**src/rtl/onehot_qual_reg_pkg.sv**
```systemverilog
// rtl/onehot_qual_reg_pkg.sv - shared widths and FSM state encoding for onehot_qual_reg
// Contents: DEC_W (one-hot bus width), ENC_W (encoded index width), state_e (WAIT/QUAL/LOCK).
package onehot_qual_reg_pkg;

  localparam int DEC_W = 8;
  localparam int ENC_W = 3;

  typedef enum logic [1:0] {
    ST_WAIT = 2'd0,
    ST_QUAL = 2'd1,
    ST_LOCK = 2'd2
  } state_e;

endpackage

```
**src/rtl/onehot_qual_reg_enc8.sv**
```systemverilog
// rtl/onehot_qual_reg_enc8.sv - combinational 8-bit one-hot to 3-bit index encoder with legality flag
// Ports:
//   onehot_i  in   DEC_W  word to encode
//   idx_o     out  ENC_W  index of the set bit (highest set bit if multi-hot, 0 if none)
//   legal_o   out  1      exactly one bit set
module onehot_qual_reg_enc8
  import onehot_qual_reg_pkg::*;
(
  input  logic [DEC_W-1:0] onehot_i,
  output logic [ENC_W-1:0] idx_o,
  output logic             legal_o
);

  always_comb begin
    idx_o = '0;
    for (int i = 0; i < DEC_W; i++) begin
      if (onehot_i[i]) idx_o = ENC_W'(i);
    end
  end

  // Non-zero with no second bit set: clearing the lowest set bit leaves zero.
  assign legal_o = (onehot_i != '0) && ((onehot_i & (onehot_i - DEC_W'(1))) == '0);

endmodule

```
**src/rtl/onehot_qual_reg.sv**
```systemverilog
// rtl/onehot_qual_reg.sv - synchronise, qualify and hold the decoder's one-hot word
// Ports:
//   sys_clk     in   1      clock, all logic on rising edge
//   sys_rst     in   1      synchronous active-high reset
//   dec_in      in   DEC_W  one-hot word, asynchronous to sys_clk
//   onehot_out  out  DEC_W  last locked word
//   code_out    out  ENC_W  binary index of onehot_out
//   valid       out  1      a word has locked since reset
//   chg_pulse   out  1      one cycle when a lock changes the held word
//   chg_cnt     out  CNT_W  saturating count of chg_pulse events
//   err         out  1      one cycle per illegal sample after warm-up
module onehot_qual_reg
  import onehot_qual_reg_pkg::*;
#(
  parameter int STABLE_CNT = 4,
  parameter int CNT_W      = 8
) (
  input  logic             sys_clk,
  input  logic             sys_rst,
  input  logic [DEC_W-1:0] dec_in,
  output logic [DEC_W-1:0] onehot_out,
  output logic [ENC_W-1:0] code_out,
  output logic             valid,
  output logic             chg_pulse,
  output logic [CNT_W-1:0] chg_cnt,
  output logic             err
);

  localparam int QW = $clog2(STABLE_CNT + 1);

  logic [DEC_W-1:0] s1_q, s2_q;
  state_e           state_q, state_d;
  logic [DEC_W-1:0] cand_q, cand_d;
  logic [QW-1:0]    cnt_q, cnt_d;
  logic [DEC_W-1:0] onehot_q, onehot_d;
  logic [ENC_W-1:0] code_q, code_d;
  logic             valid_q, valid_d;
  logic             pulse_q, pulse_d;
  logic [CNT_W-1:0] chg_cnt_q, chg_cnt_d;
  logic             err_q, err_d;
  logic [1:0]       warm_q, warm_d;
  logic             lock;
  logic [ENC_W-1:0] s2_idx;
  logic             s2_legal;

  onehot_qual_reg_enc8 u_enc (
    .onehot_i (s2_q),
    .idx_o    (s2_idx),
    .legal_o  (s2_legal)
  );

  always_comb begin
    state_d   = state_q;
    cand_d    = cand_q;
    cnt_d     = cnt_q;
    onehot_d  = onehot_q;
    code_d    = code_q;
    valid_d   = valid_q;
    pulse_d   = 1'b0;
    chg_cnt_d = chg_cnt_q;
    lock      = 1'b0;

    case (state_q)
      ST_WAIT: begin
        if (s2_legal) begin
          cand_d  = s2_q;
          cnt_d   = QW'(1);
          state_d = ST_QUAL;
        end
      end
      ST_QUAL: begin
        // cand is always legal, so a match implies a legal sample.
        if (s2_q == cand_q) begin
          if (cnt_q == QW'(STABLE_CNT - 1)) begin
            lock    = 1'b1;
            cnt_d   = '0;
            state_d = ST_LOCK;
          end else begin
            cnt_d = cnt_q + QW'(1);
          end
        end else if (s2_legal) begin
          cand_d = s2_q;
          cnt_d  = QW'(1);
        end else begin
          cnt_d   = '0;
          state_d = ST_WAIT;
        end
      end
      ST_LOCK: begin
        if (s2_q != onehot_q) begin
          if (s2_legal) begin
            cand_d  = s2_q;
            cnt_d   = QW'(1);
            state_d = ST_QUAL;
          end else begin
            cnt_d   = '0;
            state_d = ST_WAIT;
          end
        end
      end
      default: begin
        cnt_d   = '0;
        state_d = ST_WAIT;
      end
    endcase

    if (lock) begin
      onehot_d = cand_q;
      // On the lock edge s2 equals cand, so the s2 encoder gives cand's index.
      code_d   = s2_idx;
      valid_d  = 1'b1;
      pulse_d  = (cand_q != onehot_q) || !valid_q;
      if (pulse_d && (chg_cnt_q != '1)) chg_cnt_d = chg_cnt_q + CNT_W'(1);
    end
  end

  // Two edges after reset release s2 still carries the reset zeros; hide them from err.
  always_comb begin
    warm_d = (warm_q == 2'd2) ? warm_q : warm_q + 2'd1;
    err_d  = !s2_legal && (warm_q == 2'd2);
  end

  always_ff @(posedge sys_clk) begin
    if (sys_rst) begin
      s1_q      <= '0;
      s2_q      <= '0;
      state_q   <= ST_WAIT;
      cand_q    <= '0;
      cnt_q     <= '0;
      onehot_q  <= '0;
      code_q    <= '0;
      valid_q   <= 1'b0;
      pulse_q   <= 1'b0;
      chg_cnt_q <= '0;
      err_q     <= 1'b0;
      warm_q    <= '0;
    end else begin
      s1_q      <= dec_in;
      s2_q      <= s1_q;
      state_q   <= state_d;
      cand_q    <= cand_d;
      cnt_q     <= cnt_d;
      onehot_q  <= onehot_d;
      code_q    <= code_d;
      valid_q   <= valid_d;
      pulse_q   <= pulse_d;
      chg_cnt_q <= chg_cnt_d;
      err_q     <= err_d;
      warm_q    <= warm_d;
    end
  end

  assign onehot_out = onehot_q;
  assign code_out   = code_q;
  assign valid      = valid_q;
  assign chg_pulse  = pulse_q;
  assign chg_cnt    = chg_cnt_q;
  assign err        = err_q;

endmodule

```
**config.mk**
```make
export PLATFORM = ihp-sg13g2
export DESIGN_NAME = onehot_qual_reg
export DESIGN_NICKNAME = d
export VERILOG_FILES = /design/src/rtl/onehot_qual_reg_pkg.sv /design/src/rtl/onehot_qual_reg_enc8.sv /design/src/rtl/onehot_qual_reg.sv
export SDC_FILE = /design/constraint.sdc
export NUM_CORES = 1
export LEC_CHECK = 0
export ABC_AREA = 1
export ABC_CLOCK_PERIOD_IN_PS = 3400
export BUFFER_PORTS_ARGS = -buffer_cell sg13g2_buf_2
export CAP_MARGIN = 40
export CORE_AREA = 22 22 110 148
export DETAILED_ROUTE_END_ITERATION = 8
export DIE_AREA = 0 0 132 170
export MAX_ROUTING_LAYER = Metal4
export PLACE_DENSITY = 0.78
export SYNTH_ARGS = -nofsm -noshare
export SYNTH_HDL_FRONTEND = slang
export SYNTH_HIERARCHICAL = 1
export SYNTH_SLANG_ARGS = --single-unit
```
**constraint.sdc**
```tcl
create_clock -name sys_clk -period 3.4 [get_ports sys_clk]
set_input_delay 0.17 -clock sys_clk [delete_from_list [all_inputs] [get_ports sys_clk]]
set_output_delay 0.17 -clock sys_clk [all_outputs]
set_load 0.02 [all_outputs]
```
* Word-level counts from Yosys, hierarchy flattened
Index checks and enable logic that the tools add are counted.
** Cells by class
- Equal/unequal tests :: 13
- Reduce and logical (&&, ||, !) cells :: 15
- Bitwise operators :: 2
- Multiplexer cells :: 27
- $add $sub $neg :: 4
** Operators by type and width (number)
- $mux 3 :: 8
- $mux 8 :: 3
- $pmux 8 s3 :: 1
- $ne 8x8->1 :: 2
- $mux 2 :: 7
- $pmux 3 s3 :: 1
- $add 8x1->8 const B :: 1
- $and 8x8->8 :: 1
- $eq 8x8->1 :: 1
- $logic_not 8->1 :: 1
- $ne 8x8->1 const B :: 1
- $reduce_bool 8->1 :: 1
- $sub 8x1->8 const B :: 1
- $mux 1 :: 6
- $ne 2x2->1 const B :: 3
- $ne 3x3->1 const B :: 2
- $pmux 2 s3 :: 1
- $eq 2x2->1 const B :: 2
- $reduce_and 2->1 :: 2
- $reduce_and 4->1 :: 1
- $add 3x1->3 const B :: 1
- $eq 3x2->1 const B :: 1
- $logic_and 1x1->1 :: 3
- $reduce_and 3->1 :: 1
- 8 further kinds :: 9
** Word-level totals
- Word-level logic and storage cells :: 73
- Bits in registers :: 53
- Input port bits :: 10

* Longest topological paths before layout
Gate-level depths: netlist of run 1.
- Word-level depth :: 7
- Mapped depth :: 11
- Depth with buffers taken out :: 10

* Hierarchy
The synthesis of run 1 kept the hierarchy.
** Modules (own cells, without submodules)
- onehot_qual_reg :: instances 1, area each 4978.4 um^2, sequential area each 2596.4 um^2, cells an instance 321
- onehot_qual_reg_enc8 :: instances 1, area each 254.0 um^2, sequential area each 0.0 um^2, cells an instance 33

* Worst setup path after synthesis of run 1
No wires, ideal clock.
- Kind :: reg2reg
- Start point :: register s2_q[6]
- End point :: register cand_q[6]
- Clock period less this slack :: 1248 ps
- Arrival time :: 1127 ps
- Slack :: 2152 ps
- Path buffers :: 1
- Required time :: 3279 ps
- Stages on the path, launching flop included :: 11
- Setup time :: 121 ps
- Cells stage by stage :: dfrbpq_1 nor2_2 nand2_2 xnor2_1 nor2_1 o21ai_1 a21oi_2 and2_1 buf_2 nor2_1 nor2_1
** On the way
- Longest elaborated chain between the ends :: 7
- Elaborated cells on any way between the ends :: 14
** RTL lines
- start: declaration :: RTL line onehot_qual_reg.sv:31 : logic [DEC_W-1:0] s1_q, s2_q;
- start signal: assignment :: RTL line onehot_qual_reg.sv:139 : s2_q <= s1_q;
- $sub 8x1->8 :: RTL line onehot_qual_reg_enc8.sv:22 : assign legal_o = (onehot_i != '0) && ((onehot_i & (onehot_i - DEC_W'(1))) == '0);
- $and 8x8->8 :: RTL line onehot_qual_reg_enc8.sv:22
- $logic_not 8->1 :: RTL line onehot_qual_reg_enc8.sv:22
- $logic_and 1x1->1 (*) :: RTL line onehot_qual_reg_enc8.sv:22
- via s2_legal :: RTL line onehot_qual_reg.sv:44 : logic s2_legal;
- $mux 8 (*) :: RTL line onehot_qual_reg.sv:65, onehot_qual_reg.sv:81, onehot_qual_reg.sv:91
- $mux 8 (on tied branches) :: RTL line onehot_qual_reg.sv:90, onehot_qual_reg.sv:73
- $pmux 8 s3 (*) :: RTL line onehot_qual_reg.sv:63 : case (state_q)
- end signal: assignment :: RTL line onehot_qual_reg.sv:141 : cand_q <= cand_d;
- end: declaration :: RTL line onehot_qual_reg.sv:33 : logic [DEC_W-1:0] cand_q, cand_d;
Mark *: on every way through the listed nets, which the timed path passes. The rest lies on a longest branch. The select of a mux whose other input is x is not followed.
A chain may end at the register's enable or synchronous reset.

* Worst setup path in the final report of run 1
- Start point :: register s2_q[4]
- End point :: register chg_cnt_q[1], in the netlist chg_cnt[1]
** On the way
- Longest elaborated chain between the ends :: 4
** RTL lines
- $eq 8x8->1 :: RTL line onehot_qual_reg.sv:73 : if (s2_q == cand_q) begin
- $mux 1 :: RTL line onehot_qual_reg.sv:73
- $mux 1 :: RTL line onehot_qual_reg.sv:63
- $reduce_and 2->1 (no source line)
- end signal: assignment :: RTL line onehot_qual_reg.sv:147 : chg_cnt_q <= chg_cnt_d;
- end: declaration :: RTL line onehot_qual_reg.sv:39 : logic [CNT_W-1:0] chg_cnt_q, chg_cnt_d;
Every way passes these cells.

==> flow_metrics.py, run 1 <==
metrics = {
    "critical_path": {
        "r2r_slack_ps": 1720,
        "critPathMaxFanout": 8,
        "worstPathArrival_ps": 1790,
        "timing_worst_setup_path_type": "reg2reg",
        "cp-start-kind": "flip-flop",
        "kind_of_end_point_of_the_critical_path": "flip-flop",
        "slowest_delay_ps": 290,
        "cp_data_required_time_ps": 3520,
        "timing.critical_path.cells": "xnor2_1, nand2_1, nor2_1, nand3_1, nor2b_2, buf_1, buf_1, nand2_2, nand2_1, a21oi_1",
        "cp_slowest_cell": "sg13g2_dfrbpq_1",
    },
    "place": {
        "routabilityCongestion": 0.620,
        "portBuffers": 31,
        "hpwl_um": 7460,
        "dpl.cell_count": 438,
    },
    "floorplan": {
        "floorplan.initialDensity_pct": 47.8,
        "die_area_mm2": 0.0224,
        "fp-row-count": 33,
        "die-width_um": 132,
        "die_h_um": 170,
        "design.core.area_mm2": 0.0110,
        "top_level_ports": 32,
        "tapcell.inserted": 0,
    },
    "finish": {
        "layout-drive-gt1-share_pct": 11.6,
        "syn_to_final_growth_pct": 14.9,
        "final.fill_count": 631,
        "layout.cells.non_filler": 450,
        "antennaDiodeCount": 0,
        "design.final.nets": 459,
    },
    "routing": {
        "drt-wirelength-per-cell_um": 20.6,
        "metal4_wirelength_um": 747,
        "detailroute.wirelength.metal3_um": 3370,
        "route.antenna.remaining_nets": 0,
        "num_vias": 2462,
        "drt-pass1-iter-count": 4,
        "post-route-drc-count": 0,
        "via_per_inst": 5.47,
        "totalWireLength_um": 9280,
        "drtIter0Drc": 140,
        "drt-metal2-wl_um": 5160,
    },
    "synthesis": {
        "post-synth-top-area-fraction_pct": 49.6,
        "compound_cell_area_share_of_the_yosys_netlist_pct": 10.2,
        "synth-xor-area-share_pct": 6.66,
        "ys_seq_area_share_pct": 49.6,
        "area_fraction_in_and_or_nand_and_nor_cells_after_synthesis_pct": 27.4,
        "synthTopCellsByCount": "sg13g2_dfrbpq_1, sg13g2_nand2_1, sg13g2_nor2_1",
        "number_of_register_bits_inferred_by_synthesis": 53,
        "yosysUniqueCellTypes": 27,
        "synth.top_cells.by_area": "sg13g2_dfrbpq_1, sg13g2_nand2_1, sg13g2_nor2_1",
        "synthMostInstantiatedCell": "sg13g2_dfrbpq_1",
        "avgSynthCellArea_um2": 14.8,
        "yosys.area.top_type": "sg13g2_dfrbpq_1",
        "postSynthCellCount": 354,
        "synth_comb_area_leader": "simple AND/OR/NAND/NOR gates",
        "synth.cell_area_mm2": 0.00523,
        "commonest_register_cell_after_synthesis": "sg13g2_dfrbpq_1",
        "synthesis.yosys.warnings": 4,
        "post_synth_mux_area_share_pct": 0,
    },
    "timing": {
        "slew_headroom_pct": 90.8,
        "grt_setup_unrepaired": "false",
        "finalCriticalPeriod_ps": 1680,
        "finalSetupViolations": 0,
        "fanout_violations": 0,
        "max_freq_ghz": 0.596,
        "timing_hold_violations_final": 0,
        "worst_clock_skew_ps": 4.43,
        "timing.final.max_slew_violations": 0,
        "worst-slew-pin-transition_ps": 231,
        "fin_setup_tns_ps": 0,
        "finalCritPeriodShare_pct": 49.3,
    },
    "run_status": {
        "run_status": "completed",
    },
    "global_route": {
        "antenna_violations_before_repair": 0,
        "grt_usage_pct": 8.43,
        "grt_pass1_wl_um": 14900,
        "gr-total-overflow": 0,
        "first_global_vias": 2408,
        "grt_start_max_net_pins": 9,
    },
    "clocking": {
        "postCtsSetupBuffers": 0,
        "insertion_delay_to_the_later_sink_of_the_worst_skew_pair_ps": 240,
        "cts_max_level": 3,
        "clk_root_buffer_cell": "sg13g2_buf_4",
        "clock_pin_slew_on_the_worst_setup_and_hold_paths_ps": 50,
        "cts_max_path_buffers": 2,
        "cts_hold_buffers": 0,
        "total_of_cells_resized_after_clock_tree_synthesis": 0,
        "cts_made_buffers": 9,
        "cts.sink_count": 53,
        "tritoncts": "done",
    },
    "worst_hold_path": {
        "hold_path.class": "in2reg",
    },
    "pwr": {
        "power.density_mw_per_mm2": 215,
        "vdd_ir_drop_max_uv": 3930,
        "leakage_uw": 0.328,
    },
    "run": {
        "max_cap_violations": 0,
    },
}
-- per-stage QoR --
step                setup WS, ps  power, uW  area, um^2  util (%)  hold WS (ps)
floorplan                   2150       1030        5610         -           246
global placement            1830       1070        5860      53.5           247
detailed placement          1760       1070        5860      53.5           249
CTS                         1720       1300        6010      54.9          67.3
global route                1580       1340        6010      54.9          44.5
finish                      1720       1290        6010      54.9          81.8
-- registers in the layout (all words and copies together), names as in the netlist --
| signal | count |
|---|---|
| valid | 1 |
| warm_q | 2 |
| cnt_q | 3 |
| code_out | 3 |
| chg_pulse | 1 |
| state_q | 2 |
| onehot_out | 8 |
| err | 1 |
| cand_q | 8 |
| s2_q | 8 |
| s1_q | 8 |
| chg_cnt | 8 |
-- cells in the final DEF (no fill, tap or decap), drive strengths merged, types with 6 or more instances in the layout --
master	count
nor2	50
dfrbpq	53
xor2	6
o21ai	20
tiehi	53
nor2b	23
inv	39
nand2	53
nand3	25
xnor2	18
nor3	10
buf	52
a22oi	7
a21oi	30
-- cells by family after synthesis --
kind of cell              count (synthesis)
xor gates and xnor gates                 24
and+or+nand+nor                         172
other                                     1
buffers and inverters                    47
AOI/OAI and AO/OA                        57
DFF                                      53
-- worst max-delay path, delay by kind of cell, from the launching register on --
family / cells / cell delay (ps)
flops: 1 / 290
compound gates: 1 / 70
xor+xnor: 1 / 130
buf+inv: 2 / 360
simple gates: 6 / 720
-- worst paths after layout --
kind | startpoint | end | depth (start not counted)
max reg2reg | s2_q[4] | chg_cnt[1] | 10
min reg2reg | s1_q[3] | s2_q[3] | 1
max | s2_q[4] | chg_cnt[1] | 10
min | dec_in[7] | s1_q[7] | 2
-- final cells by class --
| cell class | instances | area [um^2] | share of cell area, % |
|---|---|---|---|
| clock buffers | 9 | 131 | 2.17 |
| clock inverters | 3 | 16.3 | 0.272 |
| inverters | 36 | 196 | 3.26 |
| multi-input cells | 253 | 2320 | 38.6 |
| flip-flops and latches | 53 | 2600 | 43.2 |
| tie cells | 53 | 385 | 6.40 |
| repair buffers | 43 | 368 | 6.13 |
-- routing by layer --
| metal | up-vias | share of wire [%] | track usage, % |
|---|---|---|---|
| Metal2 | 1026 | 56 | 17.5 |
| Metal4 | 0 | 8.0 | 0.233 |
| Metal3 | 114 | 36 | 7.79 |
| Metal5 | - | 0 | - |
| Metal1 | 1322 | - | - |
-- power by group --
part	switching [uW]	internal [uW]
clock network	128	100
logic	92.1	60.3
registers	25.4	884
Note: power is estimated with default switching activity, not from simulation.
==> run 2: changes to the inputs <==
- ABC_CLOCK_PERIOD_IN_PS: 3400 -> 1700
- clock period: 3.4 -> 1.7 ns (I/O delays scaled with it)
==> run 2 against run 1 <==
Hold slack gained 170 ps. Highest routed layer unchanged. Register-to-register slack lost 1500 ps. Non-clock buffer count grew 15. Global-route usage grew 0.34 points. Sequential power grew 100%. First-iteration DRC count grew 49%. Largest cell class unchanged. Routed wire length grew 6.8%. Critical path type unchanged. Cell count grew 3.3%. Critical path depth shrank 1. Power grew 100%.
==> flow_metrics.py, run 2 (synthesis gave the netlist of run 1 again) <==
metrics = {
    "pwr": {
        "vdd_ir_drop_max_uv": 4970,
        "leakage_uw": 0.319,
        "power.switching_uw": 504,
        "power_report.internal_total_uw": 2100,
        "power.share.switching_pct": 19.3,
        "seqPwrFrac_pct": 69.7,
        "power.combinational.fraction_pct": 12.5,
        "power.density_mw_per_mm2": 420,
        "design_power_total_uw": 2610,
        "power_share_of_the_clock_group_pct": 17.8,
    },
    "clocking": {
        "cts.sink_count": 53,
        "clk_root_buffer_cell": "sg13g2_buf_4",
        "tritoncts": "done",
        "cts_max_level": 3,
        "insertion_delay_to_the_later_sink_of_the_worst_skew_pair_ps": 240,
        "cts_max_path_buffers": 2,
        "cts_made_buffers": 9,
        "clock_pin_slew_on_the_worst_setup_and_hold_paths_ps": 50,
    },
    "floorplan": {
        "fp-row-count": 33,
        "die_h_um": 170,
        "floorplan.initialDensity_pct": 47.8,
        "design.core.area_mm2": 0.0110,
        "tapcell.inserted": 0,
        "top_level_ports": 32,
        "die_area_mm2": 0.0224,
        "die-width_um": 132,
    },
    "finish": {
        "design.final.nets": 474,
        "layout.cells.most_common_list": "sg13g2_dfrbpq_1, sg13g2_tiehi, sg13g2_nand2_1",
        "layout-drive-gt1-share_pct": 11.2,
        "syn_to_final_growth_pct": 18.5,
        "final.fill_count": 625,
        "final_core_util_pct": 56.6,
        "antennaDiodeCount": 0,
    },
    "place": {
        "portBuffers": 31,
        "routabilityCongestion": 0.615,
        "hpwl_um": 7840,
    },
    "global_route": {
        "first_global_vias": 2388,
        "gr-total-overflow": 0,
        "grt_pass1_wl_um": 15600,
        "grt_usage_pct": 8.76,
        "grt_start_max_net_pins": 9,
        "antenna_violations_before_repair": 0,
    },
    "timing": {
        "max_freq_ghz": 0.666,
        "finalSetupViolations": 0,
        "finalCritPeriodShare_pct": 88.3,
        "fanout_violations": 0,
        "timing.final.max_slew_violations": 0,
        "slew_headroom_pct": 91.9,
        "worst_clock_skew_ps": 10.4,
        "grt_setup_unrepaired": "false",
        "fin_setup_tns_ps": 0,
        "worst-slew-pin-transition_ps": 202,
        "timing_hold_violations_final": 0,
        "finalCriticalPeriod_ps": 1500,
    },
    "routing": {
        "totalWireLength_um": 9910,
        "metal4_wirelength_um": 896,
        "drt-pass1-iter-count": 4,
        "via_per_inst": 5.43,
        "detailroute.wirelength.metal3_um": 3480,
        "drt-wirelength-per-cell_um": 21.3,
        "route.antenna.remaining_nets": 0,
        "num_vias": 2523,
        "drtIter0Drc": 208,
        "drt-metal2-wl_um": 5540,
        "post-route-drc-count": 0,
    },
    "critical_path": {
        "worstRegToRegCells": 9,
        "reg2reg_from": "s2_q[6]",
        "timing.critical_path.mode_cell": "sg13g2_nand2_1",
        "worstSetupStartpoint": "s2_q[6]",
        "path_delay_family": "simple AND/OR/NAND/NOR gates",
        "critical_path.n_buffers_inverters": 1,
        "cp_slowest_cell": "sg13g2_dfrbpq_1",
        "timing.critical_path.cells": "xnor2_1, nand2_1, nor2_1, nand2_1, nor2b_1, nand2_1, buf_1, o21ai_1, a21oi_1",
        "total_number_of_cells_along_the_worst_setup_path": 9,
        "cp_data_required_time_ps": 1810,
        "r2r_slack_ps": 200,
        "r2r-end": "onehot_out[5]",
        "cp-start-kind": "flip-flop",
        "kind_of_end_point_of_the_critical_path": "flip-flop",
        "critPathMaxFanout": 8,
        "slowest_delay_ps": 290,
        "worstPathArrival_ps": 1620,
        "timing_worst_setup_path_type": "reg2reg",
    },
    "worst_hold_path": {
        "hold-path-endpoint": "s2_q[2]",
        "hold_path.class": "reg2reg",
        "hold_path_startpoint": "s1_q[2]",
        "min_delay_path_depth": 1,
    },
    "run": {
        "max_cap_violations": 0,
    },
    "run_status": {
        "run_status": "completed",
    },
}
[run 2: cell count changes in the layout (fill, tap and decap cells not counted), sizes merged]
cell         delta
dlygate4sd3     +9
buf             +6
[run 2: repair_timing]
| item | in CTS | in global routing |
|---|---|---|
| resized for setup | 0 | 0 |
| hold buffers | 9 | 0 |
| setup buffers | 0 | 0 |
| endpoints found under the hold margin | 9 | 0 |
[run 2: layout make-up]
type	instances	area [um^2]	area share, %
clock inverters	3	16.3	0.263
tie cells	53	385	6.20
multi-input cells	253	2320	37.4
clock buffers	9	131	2.11
flip-flops and latches	53	2600	41.9
repair buffers	58	559	9.01
inverters	36	196	3.16
[run 2: power by group through the flow]
stage	registers (uW)	clock network, uW	logic [uW]
6_report	1820	463	327
4_1_cts	1820	481	323
5_1_grt	1820	520	366
3_5_place_dp	1840	0	309
3_3_place_gp	1840	0	300
2_1_floorplan	1820	0	240
[run 2: stage by stage]
stage                     hold slack [ps]  area [um^2]  setup slack (ps)  instances
after detailed placement              238         5910               221        444
after CTS                             250         6200               200        465
after global placement                238         5910               221        444
after global routing                  251         6200              37.6        465
final                                 248         6200               199        465
after floorplan                       175         5610               452        406
[run 2: worst reg2reg max path: cells and delay by family (launching register included)]
family,cells,stage delay (ps)
AOI/OAI and AO/OA,2,250
and+or+nand+nor,5,500
buffers and inverters,1,200
xor gates and xnor gates,1,140
DFF,1,290
[run 2: per-layer routing]
| layer | part of all wire [%] | up-vias | track usage [%] |
|---|---|---|---|
| Metal2 | 56 | 1045 | 18.5 |
| Metal4 | 9.0 | 0 | 0.423 |
| Metal3 | 35 | 126 | 7.69 |
| Metal5 | 0 | - | - |
| Metal1 | - | 1352 | - |
[run 2: how the worst max path moves through the flow]
stage / endpoint / slack, ps
3_5_place_dp: onehot_out[5] / 220
5_1_grt: chg_cnt[1] / 40
4_1_cts: chg_cnt[1] / 200
6_report: onehot_out[5] / 200
2_1_floorplan: cand_q[6] / 450
3_3_place_gp: onehot_out[5] / 220
==> run 3: changes to the inputs <==
- CORE_AREA: 22 22 110 148 -> 22 22 120 162
- DIE_AREA: 0 0 132 170 -> 0 0 142 184
- PLACE_DENSITY: 0.78 -> 0.66
==> run 3 against run 2 <==
Clock power shrank 1%. Critical path depth did not move. Sequential share of layout area up 0.16 points. Count of clock-buffer cells in the layout is the same. Global-route usage down 1.3 points. Die area increased by 16%. Fmax grew 3.6%.
==> flow_metrics.py, run 3 (synthesis gave the netlist of run 1 again) <==
metrics = {
    "routing": {
        "metal4_wirelength_um": 631,
        "detailroute.wirelength.metal3_um": 3550,
        "drt-pass1-iter-count": 4,
        "drtIter0Drc": 125,
        "num_vias": 2462,
        "drt-wirelength-per-cell_um": 21.0,
        "via_per_inst": 5.32,
        "drt-metal2-wl_um": 5560,
        "post-route-drc-count": 0,
        "totalWireLength_um": 9740,
        "route.antenna.remaining_nets": 0,
    },
    "clocking": {
        "cts_max_level": 3,
        "cts_max_path_buffers": 2,
        "clk_root_buffer_cell": "sg13g2_buf_4",
        "total_of_cells_resized_after_clock_tree_synthesis": 0,
        "cts_made_buffers": 9,
        "cts.sink_count": 53,
        "postCtsSetupBuffers": 0,
        "clock_pin_slew_on_the_worst_setup_and_hold_paths_ps": 50,
        "insertion_delay_to_the_later_sink_of_the_worst_skew_pair_ps": 240,
        "cts_hold_buffers": 8,
        "tritoncts": "done",
    },
    "finish": {
        "layout.cells.most_common_list": "sg13g2_dfrbpq_1, sg13g2_tiehi, sg13g2_nand2_1",
        "layout-drive-gt1-share_pct": 11.2,
        "design.final.nets": 472,
        "antennaDiodeCount": 0,
        "syn_to_final_growth_pct": 18.1,
        "layout.cells.non_filler": 463,
    },
    "global_route": {
        "grt_start_max_net_pins": 9,
        "grtUsagemetal2_pct": 15.2,
        "gr-total-overflow": 0,
        "first_global_vias": 2393,
        "grt_pass1_wl_um": 15400,
        "antenna_violations_before_repair": 0,
        "use_metal3_pct": 7.02,
        "gr-usage-metal4_pct": 0.250,
        "grt_usage_pct": 7.45,
        "gr-max-usage-layer": "Metal2",
    },
    "critical_path": {
        "kind_of_end_point_of_the_critical_path": "flip-flop",
        "path_delay_family": "simple AND/OR/NAND/NOR gates",
        "r2r-end": "chg_cnt[2]",
        "timing.critical_path.mode_cell": "sg13g2_nand2_1",
        "worstRegToRegCells": 9,
        "timing_worst_setup_path_type": "reg2reg",
        "r2r_slack_ps": 250,
        "total_number_of_cells_along_the_worst_setup_path": 9,
        "cp_data_required_time_ps": 1820,
        "cp-start-kind": "flip-flop",
        "critical_path.n_buffers_inverters": 1,
        "critPathMaxFanout": 7,
        "timing.critical_path.cells": "xnor2_1, nand2_1, nor2_1, nand3_1, nor2b_2, buf_1, nand2_2, nand2_1, a21oi_1",
        "slowest_delay_ps": 300,
        "reg2reg_from": "s2_q[6]",
        "cp_slowest_cell": "sg13g2_dfrbpq_1",
        "worstPathArrival_ps": 1570,
    },
    "place": {
        "routabilityCongestion": 0.604,
        "dpl.cell_count": 443,
        "place_worst_setup_slack_ps": 246,
        "portBuffers": 31,
        "hpwl_um": 7680,
    },
    "timing": {
        "fanout_violations": 0,
        "slew_headroom_pct": 91.9,
        "worst_clock_skew_ps": 5.63,
        "grt_setup_unrepaired": "false",
        "fin_setup_tns_ps": 0,
        "finalSetupViolations": 0,
        "timing_hold_violations_final": 0,
        "worst-slew-pin-transition_ps": 202,
        "timing.final.max_slew_violations": 0,
        "max_freq_ghz": 0.690,
        "finalCritPeriodShare_pct": 85.2,
        "finalCriticalPeriod_ps": 1450,
        "setup_slack_ps": 251,
        "whs_ps": 149,
    },
    "pwr": {
        "vdd_ir_drop_max_uv": 6120,
        "design_power_total_uw": 2600,
        "leakage_uw": 0.467,
        "power.density_mw_per_mm2": 420,
    },
    "floorplan": {
        "die-width_um": 142,
        "die_area_mm2": 0.0261,
        "top_level_ports": 32,
        "tapcell.inserted": 0,
        "die_h_um": 184,
        "design.core.area_mm2": 0.0133,
        "fp-row-count": 36,
        "floorplan.initialDensity_pct": 39.3,
    },
    "run": {
        "max_cap_violations": 0,
    },
    "worst_hold_path": {
        "hold_path.class": "in2reg",
        "hold-path-endpoint": "code_out[2]",
        "min_delay_path_depth": 4,
        "hold_path_startpoint": "sys_rst",
    },
    "run_status": {
        "run_status": "completed",
    },
}
-- run 3: worst max path at each step --
stage                       start         end  slack, ps
final                     s2_q[6]  chg_cnt[2]        250
after global routing      s2_q[7]  chg_cnt[3]        110
after CTS                 s2_q[7]  chg_cnt[2]        240
after detailed placement  s2_q[7]  chg_cnt[2]        250
after global placement    s2_q[6]  chg_cnt[1]        270
after floorplan           s2_q[6]   cand_q[6]        450
-- run 3: through the flow --
| step | util [%] | instance area, um^2 |
|---|---|---|
| after CTS | 46.4 | 6180 |
| after detailed placement | 44.3 | 5900 |
| after global routing | 46.4 | 6180 |
| after global placement | 44.3 | 5900 |
| final | 46.4 | 6180 |
| after floorplan | - | 5610 |
-- run 3: tightest hold or removal path: cells and delay by family --
kind | cells | cell delay, ps
compound gates | 2 | 110
buf+inv | 2 | 170
-- run 3: power by group --
| group | switching (uW) | internal (uW) |
|---|---|---|
| logic | 188 | 133 |
| registers | 51.8 | 1770 |
| clock network | 257 | 200 |
-- run 3: layer usage --
| metal | vias to the layer above | share of wire [%] |
|---|---|---|
| Metal1 | 1347 | - |
| Metal2 | 1019 | 57 |
| Metal3 | 96 | 36 |
| Metal4 | 0 | 6.5 |
| Metal5 | - | 0 |
-- run 3: area by class of cell --
cell class              instances  area, um^2
tie cells                      53         385
clock buffers                   9         131
multi-input cells             253        2320
clock inverters                 3        16.3
fillers                       812        7150
flip-flops and latches         53        2600
repair buffers                 56         535
inverters                      36         196
